$ cat src/rtl/instruction_loader.sv
// Boot-time loader: receives a length-prefixed big-endian byte stream and writes
// 32-bit words into instruction memory, holding the CPU until the program is in place.
module instruction_loader #(
  parameter int WORDS = 9,
  parameter int CNT_W = 16
) (
  input  logic        clk,
  input  logic        rst,
  input  logic        start,
  input  logic        rx_valid,
  input  logic [7:0]  rx_data,
  output logic        rx_ready,
  output logic        imem_we,
  output logic [31:0] imem_addr,
  output logic [31:0] imem_wdata,
  output logic        cpu_run,
  output logic        load_done,
  output logic        err
);

  typedef enum logic [2:0] {
    IDLE   = 3'd0,
    HDR_HI = 3'd1,
    HDR_LO = 3'd2,
    DATA   = 3'd3,
    WRITE  = 3'd4,
    DONE   = 3'd5,
    ERR    = 3'd6
  } state_t;

  localparam logic [CNT_W-1:0] MAX_N = CNT_W'(WORDS);

  state_t           state_reg, state_next;
  logic [CNT_W-1:0] n_reg;
  logic [CNT_W-1:0] word_idx_reg;
  logic [1:0]       byte_cnt_reg;
  logic [31:0]      asm_reg;
  logic             xfer;
  logic [CNT_W-1:0] n_full;

  assign xfer   = rx_valid && rx_ready;
  // Header value as it will be once the low byte on the bus is latched.
  assign n_full = CNT_W'({n_reg[15:8], rx_data});

  always_ff @(posedge clk) begin
    if (rst) state_reg <= IDLE;
    else     state_reg <= state_next;
  end

  always_comb begin
    state_next = state_reg;
    case (state_reg)
      IDLE:   if (start) state_next = HDR_HI;
      HDR_HI: if (xfer) state_next = HDR_LO;
      HDR_LO: begin
        if (xfer) begin
          if (n_full == '0)        state_next = DONE;
          else if (n_full > MAX_N) state_next = ERR;
          else                     state_next = DATA;
        end
      end
      DATA:   if (xfer && byte_cnt_reg == 2'd3) state_next = WRITE;
      WRITE: begin
        if (word_idx_reg == n_reg - CNT_W'(1)) state_next = DONE;
        else                                   state_next = DATA;
      end
      DONE:   if (start) state_next = HDR_HI;
      ERR:    state_next = ERR;
      default: state_next = IDLE;
    endcase
  end

  // Every output is a pure decode of the current state and registered datapath.
  always_comb begin
    rx_ready   = 1'b0;
    imem_we    = 1'b0;
    imem_addr  = 32'd0;
    imem_wdata = 32'd0;
    cpu_run    = 1'b0;
    load_done  = 1'b0;
    err        = 1'b0;
    case (state_reg)
      HDR_HI, HDR_LO, DATA: rx_ready = 1'b1;
      WRITE: begin
        imem_we    = 1'b1;
        imem_addr  = 32'(word_idx_reg) << 2;
        imem_wdata = asm_reg;
      end
      DONE: begin
        cpu_run   = 1'b1;
        load_done = 1'b1;
      end
      ERR: err = 1'b1;
      default: ;
    endcase
  end

  always_ff @(posedge clk) begin
    if (rst) begin
      n_reg        <= '0;
      word_idx_reg <= '0;
      byte_cnt_reg <= '0;
      asm_reg      <= '0;
    end else begin
      case (state_reg)
        HDR_HI: if (xfer) n_reg <= CNT_W'({rx_data, 8'h00});
        HDR_LO: begin
          if (xfer) begin
            n_reg        <= n_full;
            word_idx_reg <= '0;
            byte_cnt_reg <= '0;
          end
        end
        DATA: begin
          if (xfer) begin
            asm_reg      <= {asm_reg[23:0], rx_data};
            byte_cnt_reg <= byte_cnt_reg + 2'd1;
          end
        end
        WRITE: begin
          word_idx_reg <= word_idx_reg + CNT_W'(1);
          byte_cnt_reg <= '0;
        end
        default: ;
      endcase
    end
  end

endmodule

$ cat config.mk
export PLATFORM = ihp-sg13g2
export DESIGN_NAME = instruction_loader
export DESIGN_NICKNAME = d
export VERILOG_FILES = /design/src/rtl/instruction_loader.sv
export SDC_FILE = /design/constraint.sdc
export NUM_CORES = 1
export LEC_CHECK = 0
export BUFFER_PORTS_ARGS = -buffer_cell sg13g2_buf_2
export CAP_MARGIN = 20
export CORE_ASPECT_RATIO = 1.2
export CORE_UTILIZATION = 45
export CTS_CLUSTER_SIZE = 5
export DETAILED_ROUTE_END_ITERATION = 8
export GPL_TIMING_DRIVEN = 0
export HOLD_SLACK_MARGIN = 0.12
export PLACE_DENSITY = 0.67
export SETUP_SLACK_MARGIN = 0.1
export SLEW_MARGIN = 15
export SYNTH_ARGS = -nofsm -noshare
export SYNTH_HDL_FRONTEND = slang
export SYNTH_SLANG_ARGS = --single-unit
$ cat constraint.sdc
create_clock -name clk -period 2.05 [get_ports clk]
set_input_delay 0.205 -clock clk [delete_from_list [all_inputs] [get_ports clk]]
set_output_delay 0.205 -clock clk [all_outputs]
set_load 0.005 [all_outputs]
Word-level counts from Yosys, hierarchy flattened --
Index checks and enable logic that the tools add are counted.
Word-level totals: bits in registers 69, logic and storage cells 61, output and inout bits 69, input port bits 12
Operators by class: mux-type cells 22, reductions and logical operators 15, add/sub/neg operators 3, equal/unequal tests 13, order comparisons 1, bitwise logic cells 1
Operators by type and width (count):
- one-hot mux 16 bit (2 select lines) | 2
- two-way mux 16 bit | 2
- two-way mux 32 bit | 1
- two-way mux 3 bit | 7
- two-way mux 18 bit | 1
- one-hot mux 3 bit (6 select lines) | 1
- adder 16 x 1 -> 16 bit, second input constant | 1
- == test 16 bit | 1
- > comparator 16 x 4 -> 1 bit, second input constant | 1
- zero test 16 bit | 1
- subtractor 16 x 1 -> 16 bit, second input constant | 1
- == test 3 bit, second input constant | 3
- AND reduction 3 bit | 3
- two-way mux 8 bit | 1
- != test 2 bit, second input constant | 4
- == test 3 x 2 -> 1 bit, second input constant | 2
- one-hot mux 2 bit (3 select lines) | 1
- two-way mux 1 bit | 4
- two-way mux 2 bit | 2
- AND reduction 2 bit | 2
- AND reduction 4 bit | 1
- nonzero test 2 bit | 2
- == test 3 x 1 -> 1 bit, second input constant | 1
- zero test 3 bit | 1
- other kinds (8) | 9

Logic depth before layout (Yosys ltp) --
Gate-level depths: netlist of run 1.
depth in word-level cells 7, mapped depth 9, depth with buffers taken out 7

Worst setup path before layout of run 1 --
Ideal clock, no wire load.
kind flip-flop to flip-flop, start point register n_reg[0], end point register state_reg[2], data required time 1.933 ns, data arrival time 1.218 ns, stages on the path, launching flop included 9, setup time 0.117 ns, path buffers 2, setup slack 0.715 ns, clock period less this slack 1.335 ns, cell sequence dfrbpq_1 buf_8 nor4_2 and2_1 buf_8 nand3_1 xnor2_1 nor4_2 a21o_1
On the way: word-level cells in the longest chain between the ends 4
RTL lines:
- start, declared | RTL line 34 | logic [CNT_W-1:0] n_reg;
- start signal, assigned | RTL line 106 | HDR_HI: if (xfer) n_reg <= CNT_W'({rx_data, 8'h00});
- start signal, assigned | RTL line 109 | n_reg <= n_full;
- subtractor 16 x 1 -> 16 bit | RTL line 64 | if (word_idx_reg == n_reg - CNT_W'(1)) state_next = DONE;
- == test 16 bit | RTL line 64
- two-way mux 3 bit | RTL line 64
- one-hot mux 3 bit (6 select lines) | RTL line 52 | case (state_reg)
- end signal, assigned | RTL line 47 | else state_reg <= state_next;
- end, declared | RTL line 33 | state_t state_reg, state_next;
Every way passes these cells. A chain may end at the register's enable or synchronous reset.

Worst setup path after layout of run 1 --
start point register state_reg[0], end point output port imem_wdata[8]
On the way: word-level cells in the longest chain between the ends 2
RTL lines:
- == test 3 bit | RTL line 82 | case (state_reg)
- two-way mux 32 bit | RTL line 82
- end, declared | RTL line 15 | output logic [31:0] imem_wdata,
Every way passes these cells.

==> flow_summary.yaml, run 1 <==
run_status:
  status: "finished, violations left"
  violations: "max-fanout violations"
sta:
  fin_crit_ns: 1.80
  whs_ns: 0.143
  worst_pin_slew_ns: 0.416
  slew_viol_final: 0
  tns_ns: 0
  maxSlewHeadroom: 0.834
  setup_viol: 0
  post-route-period-util: 0.879
  max_freq_mhz: 555
  drv_fanout: 1
  hold_viol: 0
  finClkSkew_ns: 0.0110
  rsz0062_at_grt: "no"
grt:
  first_global_vias: 4034
  overflow: 0
  grt_pass1_wl_mm: 27.0
  grt_antenna_before_repair: 0
  grt_usage: 0.0881
  grt_max_degree: 17
worst_setup_path:
  criticalPathCategory: "flip-flop to primary output"
  cp.required_ns: 1.85
  critPathMaxStageDelay_ns: 0.16
  path_max_fanout: 8
  startpoint_type: "flip-flop"
  end_kind: "primary output"
  cp.arrival_ns: 1.60
  slowest_stage: "dfrbpq_1"
  cp_cell_sequence: "buf_2 > buf_4 > nor2_2 > nand2_2 > buf_8 > buf_4 > inv_4 > buf_8 > buf_8 > buf_2 > buf_4 > and2_1 > buf_2"
synthesis:
  ys_seq_area_frac: 0.440
  synth_top_area_frac: 0.440
  yosysWarnings: 1
  synth_most_common_cell: "nand2_1"
  yosys.area.top_type: "dfrbpq_1"
  synth_common_cells: "nand2_1 (87), dfrbpq_1 (69), a21oi_1 (56)"
  synthTopCellsByArea: "dfrbpq_1 (44%), nand2_1 (8.2%), a21oi_1 (6.6%)"
  synth-main-ff-cell: "dfrbpq_1"
  avgSynthCellArea_um2: 14.6
  synth_seq_cells: 69
  synthDistinctLibCells: 38
  syn_inst: 528
  synthesis.area_mm2: 0.00769
pwr:
  switching_power_mw: 1.11
  switching_share: 0.238
  pwr-share-clk: 0.359
  p_comb_frac: 0.222
  powerDensity_mw_per_mm2: 466
  ir_worst_vdd_v: 0.00600
  p_int_mw: 3.56
  p_leak_nw: 467
  p_seq_frac: 0.419
routing:
  wl_per_cell_um: 23.6
  wl_metal4_mm: 1.21
  drt-metal2-wl_mm: 8.95
  vias_per_cell: 5.50
  dr_wl_metal3_mm: 7.13
  ant_nets: 0
  drt_iter0_markers: 202
  vias: 4037
  wl_mm: 17.3
  drc: 0
  firstDrtPassIters: 4
final_layout:
  largest_register_ffs: 32
  diodes: 0
  nets: 737
  areaGrowthSynthToFinish_pct: 30.7
  final_util: 0.603
  layout-drive-gt1-share: 0.165
die:
  io_pins: 81
  taps: 0
  die_w_um: 154
  initial_utilization: 0.462
  rows: 37
  die_area_mm2: 0.0275
  die_h_um: 178
  core_mm2: 0.0166
cts:
  clkSlewWorstSetupHoldPaths_ns: 0.03
  cts_buffers: 17
  postCtsSetupBuffers: 0
  htree_levels: 4
  root_buffer: "buf_8"
  clk_path_buf_depth: 2
  numClockSinks: 69
  cts_tree: "built"
  worst_skew_pair.late_latency_ns: 0.30
place:
  gp_congestion: 0.498
  numPortBuffers: 62
  dp_hpwl_mm: 13.5
worst_hold_path:
  worstHoldPathType: "input pin to flip-flop"
flow_run:
  maxCapViolCount: 0
-- cells in the final DEF, fill, tap and decap left out, drive strengths merged, types with 8 or more instances in the layout --
| master | n |
|---|---|
| nor2 | 41 |
| nor4 | 10 |
| a21oi | 57 |
| buf | 172 |
| nor3 | 16 |
| xnor2 | 15 |
| nand3 | 13 |
| and2 | 47 |
| a22oi | 15 |
| o21ai | 17 |
| mux2 | 8 |
| tielo | 16 |
| tiehi | 69 |
| nand4 | 8 |
| nand2 | 88 |
| dfrbpq | 69 |
| nor2b | 8 |
| inv | 25 |
-- power by group through the flow --
stage	Clock [mW]	Sequential (mW)	Combinational (mW)
final	1.68	1.96	1.04
after global routing	1.76	1.97	1.14
after CTS	1.70	1.96	1.00
after detailed placement	0	1.98	0.951
after global placement	0	1.97	0.892
after floorplan	0	1.97	0.695
-- cells by family after synthesis --
group           share of synthesized area
compound gates                      0.121
xor+xnor                           0.0359
buf+inv                            0.0937
flops                               0.440
mux                                0.0191
other cells                       0.00189
simple gates                        0.288
-- worst max-delay path: cells and delay by family, from the launching register on --
kind | cells | cell delay, ns
buf+inv | 10 | 0.88
flops | 1 | 0.16
simple gates | 3 | 0.26
-- path summary, 6_finish.rpt --
kind	from	end	slack, ns	depth (start not counted)
max	state_reg[0]	imem_wdata[8]	0.25	13
min	rx_data[4]	asm_reg[4]	0.14	3
max reg2reg	state_reg[0]	asm_reg[2]	0.48	9
min reg2reg	asm_reg[25]	asm_reg[25]	0.30	2
-- layout make-up --
class	count	area [um2]
Buffer	66	659
Clock buffer	17	749
Sequential cell	69	3380
Fill cell	936	6600
Tie cell	85	617
Timing Repair Buffer	95	918
Multi-Input combinational cell	377	3580
Clock inverter	11	59.9
Inverter	14	81.6
-- metal layers --
layer / share of wire / GRT usage
Metal5: 0 / 0
Metal4: 0.070 / 0.00721
Metal3: 0.41 / 0.127
Metal2: 0.52 / 0.232
-- stage by stage --
stage          power, mW  instances  cell area, um2  setup WS (ns)
3_5_place_dp        2.93        700            9050         -0.146
2_1_floorplan       2.66        611            8290          0.715
4_1_cts             4.67        734           10000          0.110
6_report            4.68        734           10000          0.248
3_3_place_gp        2.87        673            8850          0.471
5_1_grt             4.87        734           10000          0.125
-- timing repair --
action | 4_1_cts | 5_1_grt
hold buffers | 6 | 0
gates resized for setup | 15 | 7
endpoints found under the hold margin | 7 | 0
endpoints found under the setup margin | 39 | 24
No activity file was read; power rests on OpenSTA's default activity.
==> run 2, diff against run 1 <==
--- a/config.mk
+++ b/config.mk
@@ -5,7 +5,7 @@
 export SDC_FILE = /design/constraint.sdc
 export NUM_CORES = 1
 export LEC_CHECK = 0
-export BUFFER_PORTS_ARGS = -buffer_cell sg13g2_buf_2
+export BUFFER_PORTS_ARGS = -buffer_cell sg13g2_buf_1
 export CAP_MARGIN = 20
 export CORE_ASPECT_RATIO = 1.2
 export CORE_UTILIZATION = 45
==> run 2 against run 1 <==
The run still ends with max-fanout violations unresolved. Worst setup slack gained 0.012 ns. Largest power group unchanged. Core utilization fell by 1.3 points. Critical path type unchanged. Routed wire length fell by 1.9%. Combinational power is essentially flat. Non-clock buffer count fell by 5. Sequential power barely moved. Final area shrank 2.1%. Hold slack improved by 0.022 ns. Clock power about the same. Sequential share of layout area grew 0.73 points.
==> flow_summary.yaml, run 2 (synthesis results as in run 1) <==
run_status:
  status: "finished, violations left"
  violations: "max-fanout violations"
sta:
  post-route-period-util: 0.873
  maxSlewHeadroom: 0.841
  finClkSkew_ns: 0.00617
  drv_fanout: 1
  worst_pin_slew_ns: 0.399
  rsz0062_at_grt: "no"
  whs_ns: 0.165
  tns_ns: 0
  hold_viol: 0
  slew_viol_final: 0
  max_freq_mhz: 559
  fin_crit_ns: 1.79
  setup_viol: 0
routing:
  vias: 4014
  vias_per_cell: 5.51
  drc: 0
  ant_nets: 0
  dr_wl_metal3_mm: 7.02
  wl_per_cell_um: 23.3
  wl_metal4_mm: 1.08
  drt-metal2-wl_mm: 8.86
  firstDrtPassIters: 4
  drt_iter0_markers: 218
  wl_mm: 17.0
worst_setup_path:
  slowest_stage: "dfrbpq_1"
  path_max_fanout: 8
  cp_cell_sequence: "buf_2 > buf_4 > nor2_2 > nand2_2 > buf_8 > buf_4 > inv_4 > buf_8 > buf_8 > buf_2 > buf_4 > and2_1 > buf_1"
  critPathMaxStageDelay_ns: 0.17
  criticalPathCategory: "flip-flop to primary output"
  startpoint_type: "flip-flop"
  cp.required_ns: 1.85
  cp.arrival_ns: 1.59
  end_kind: "primary output"
pwr:
  powerDensity_mw_per_mm2: 475
  total_power_mw: 4.67
  ir_worst_vdd_v: 0.0121
  p_leak_nw: 475
worst_hold_path:
  worstHoldPathType: "input pin to flip-flop"
cts:
  htree_levels: 4
  clkSlewWorstSetupHoldPaths_ns: 0.03
  root_buffer: "buf_8"
  clk_path_buf_depth: 2
  cts_tree: "built"
  cts_hold_buffers: 0
  numClockSinks: 69
  worst_skew_pair.late_latency_ns: 0.30
  cts_buffers: 17
flow_run:
  maxCapViolCount: 0
grt:
  grt_usage: 0.0876
  first_global_vias: 3964
  overflow: 0
  grt_pass1_wl_mm: 26.7
  grt_max_degree: 17
  grt_antenna_before_repair: 0
die:
  io_pins: 81
  core_mm2: 0.0166
  rows: 37
  die_w_um: 154
  initial_utilization: 0.462
  die_area_mm2: 0.0275
  die_h_um: 178
  taps: 0
final_layout:
  diodes: 0
  largest_register_ffs: 32
  fin_area_mm2: 0.00983
  most-common-layout-cells: "buf_1 (128), nand2_1 (86), dfrbpq_1 (69), tiehi (69), a21oi_1 (56)"
  multi_input_area_mm2: 0.00358
  seqCellArea_mm2: 0.00338
  mostFrequentLayoutCell: "buf_1"
  layout-drive-gt1-share: 0.0809
  areaGrowthSynthToFinish_pct: 27.9
  nets: 732
  fill_cells: 938
  final_util: 0.590
place:
  dp_hpwl_mm: 13.7
  numPortBuffers: 62
  gp_congestion: 0.494
  post_dp_cell_area_mm2: 0.00894
## run 2: cell types whose count changed in the layout (fill, tap and decap cells not counted)
cell | previous run | this run
buf_1 | 65 | 128
buf_2 | 70 | 10
dlygate4sd3_1 | 6 | 0
buf_4 | 11 | 9
## run 2: through the flow
stage               worst slack, ns  std cells
finish                        0.260        729
global route                  0.111        729
CTS                           0.113        728
detailed placement           -0.169        700
global placement              0.467        673
floorplan                     0.715        611
## run 2: what timing repair did
action,4_1_cts,5_1_grt
setup buffers,0,1
resized for setup,15,5
endpoints found under the setup margin,38,24
pin swaps,0,1
## run 2: worst max-delay path, delay by kind of cell, from the launching register on
kind | cells | cell delay [ns]
buf+inv | 10 | 0.88
flops | 1 | 0.17
simple gates | 3 | 0.26
## run 2: final timing paths
path                      from             to  slack, ns  cells past startpoint
setup / recovery  state_reg[1]  imem_wdata[1]       0.26                     13
hold / removal      rx_data[2]     asm_reg[2]       0.17                      3
setup reg to reg  state_reg[2]   state_reg[1]       0.47                     10
hold reg to reg    asm_reg[27]    asm_reg[27]       0.30                      2
## run 2: per-layer routing
| layer | vias to the layer above | global-route usage | part of all wire |
|---|---|---|---|
| Metal1 | 2108 | - | - |
| Metal2 | 1773 | 0.228 | 0.52 |
| Metal3 | 133 | 0.125 | 0.41 |
| Metal4 | 0 | 0.0111 | 0.064 |
| Metal5 | - | 0 | 0 |
## run 2: cell type report
type | instances | share of cell area
Tie cell | 85 | 0.0628
Inverter | 14 | 0.00831
Clock buffer | 17 | 0.0762
Sequential cell | 69 | 0.344
Buffer | 66 | 0.0670
Timing Repair Buffer | 90 | 0.0716
Clock inverter | 11 | 0.00609
Multi-Input combinational cell | 377 | 0.364
## run 2: report_power, final
group	switching, mW	internal, mW
logic	0.592	0.438
registers	0.0332	1.93
clock network	0.493	1.18
total	1.12	3.55
==> run 3, diff against run 2 <==
==> constraint.sdc (replaced) <==
create_clock -name clk -period 2.05 [get_ports clk]
set_input_delay 0.1025 -clock clk [delete_from_list [all_inputs] [get_ports clk]]
set_output_delay 0.1025 -clock clk [all_outputs]
set_load 0.005 [all_outputs]
==> run 3 against run 2 <==
Largest cell class unchanged. Combinational power about the same. Routed wire length increased by 0.53%. The flow still finishes with violations (max-fanout violations). Highest routed layer is now Metal5. Sequential cell count unchanged. Via count increased by 1.4%.
==> flow_summary.yaml, run 3 (synthesis results as in run 1) <==
pwr:
  ir_worst_vdd_v: 0.00978
  p_leak_nw: 471
  powerDensity_mw_per_mm2: 468
  total_power_mw: 4.66
run_status:
  status: "finished, violations left"
  violations: "max-fanout violations"
worst_setup_path:
  worst-path-buf-inv: 10
  path_max_fanout: 8
  critPathMaxStageDelay_ns: 0.16
  criticalPathCategory: "flip-flop to primary output"
  cp.arrival_ns: 1.66
  cp.required_ns: 1.95
  cp_cell_sequence: "buf_2 > buf_2 > nor2_2 > nand2_2 > buf_8 > buf_4 > inv_4 > buf_4 > buf_8 > buf_2 > buf_4 > and2_1 > buf_1"
  startpoint_type: "flip-flop"
  reg2reg_from: "state_reg[2]"
  end_kind: "primary output"
  path_delay_family: "buffers and inverters"
  startpoint: "state_reg[0]"
  slowest_stage: "dfrbpq_1"
place:
  numPortBuffers: 62
  dp_hpwl_mm: 13.7
  gp_congestion: 0.494
  post_dp_cell_area_mm2: 0.00894
routing:
  drt_iter0_markers: 203
  drc: 0
  vias: 4071
  firstDrtPassIters: 4
  wl_per_cell_um: 23.1
  wl_mm: 17.1
  vias_per_cell: 5.52
  ant_nets: 0
die:
  die_w_um: 154
  initial_utilization: 0.462
  core_mm2: 0.0166
  rows: 37
  taps: 0
  die_h_um: 178
  io_pins: 81
  die_area_mm2: 0.0275
grt:
  overflow: 0
  first_global_vias: 4007
  grt_max_degree: 17
  grt_antenna_before_repair: 0
  grt_usage: 0.0883
  grt_pass1_wl_mm: 26.9
cts:
  postCtsSetupBuffers: 0
  root_buffer: "buf_8"
  clk_path_buf_depth: 2
  htree_levels: 4
  cts_buffers: 17
  clkSlewWorstSetupHoldPaths_ns: 0.03
  numClockSinks: 69
  cts_tree: "built"
  worst_skew_pair.late_latency_ns: 0.30
flow_run:
  maxCapViolCount: 0
final_layout:
  areaGrowthSynthToFinish_pct: 29.4
  diodes: 0
  fill_cells: 925
  mostFrequentLayoutCell: "buf_1"
  largest_register_ffs: 32
  nets: 740
  layout-drive-gt1-share: 0.0787
  multi_input_area_mm2: 0.00358
  fin_area_mm2: 0.00995
  most-common-layout-cells: "buf_1 (128), nand2_1 (86), dfrbpq_1 (69), tiehi (69), a21oi_1 (56)"
  seqCellArea_mm2: 0.00338
worst_hold_path:
  worstHoldStart: "start"
  worstHoldPathType: "input pin to flip-flop"
sta:
  hold_viol: 0
  post-route-period-util: 0.857
  rsz0062_at_grt: "no"
  fin_crit_ns: 1.76
  setup_viol: 0
  max_freq_mhz: 569
  worst_pin_slew_ns: 0.383
  drv_fanout: 1
  slew_viol_final: 0
  finClkSkew_ns: 0.00647
  maxSlewHeadroom: 0.847
run 3: metrics by stage:
step / util / std cells / hold slack (ns) / setup TNS (ns) / setup WS, ns
floorplan: - / 611 / 0.208 / 0 / 0.715
global route: 0.598 / 737 / 0.287 / 0 / 0.126
global placement: 0.525 / 673 / 0.286 / 0 / 0.547
finish: 0.598 / 737 / 0.288 / 0 / 0.292
detailed placement: 0.537 / 700 / 0.291 / -0.854 / -0.0664
CTS: 0.596 / 737 / 0.269 / 0 / 0.112
run 3: final timing paths:
path	slack [ns]	cells past startpoint	end
min reg2reg	0.30	2	asm_reg[27]
max	0.29	13	imem_wdata[1]
max reg2reg	0.40	10	state_reg[1]
min	0.29	7	state_reg[0]
run 3: power by group:
part	switching (mW)	internal [mW]	total (mW)
Sequential	0.0333	1.93	1.96
Combinational	0.588	0.430	1.02
Clock	0.494	1.18	1.68
Total	1.12	3.54	4.66
run 3: final cells by class:
| type | count | area share |
|---|---|---|
| tie | 85 | 0.0620 |
| clock buffer | 17 | 0.0753 |
| sequential | 69 | 0.340 |
| buffer | 66 | 0.0653 |
| timing repair buffer | 98 | 0.0835 |
| multi-input combinational | 377 | 0.360 |
| clock inverter | 11 | 0.00602 |
| inverter | 14 | 0.00821 |
run 3: per-layer routing:
metal   track usage  wire length, um  vias up
Metal4       0.0116             1150        2
Metal3        0.126             7050      149
Metal1            -                -     2122
Metal5            0               19        -
Metal2        0.230             8840     1798
run 3: what timing repair did:
| action | in CTS | in global routing |
|---|---|---|
| pin swaps | 0 | 0 |
| hold endpoints to repair | 28 | 0 |
| endpoints found under the setup margin | 38 | 24 |
| resized for setup | 10 | 6 |
| hold buffers | 9 | 0 |
run 3: worst min-delay path, stage by stage:
cell and delay, ns:
buf_1 0.06, or2_1 0.11, a21oi_1 0.05, a221oi_1 0.04
buf_4 0.08, a21oi_1 0.07, nor3_1 0.04
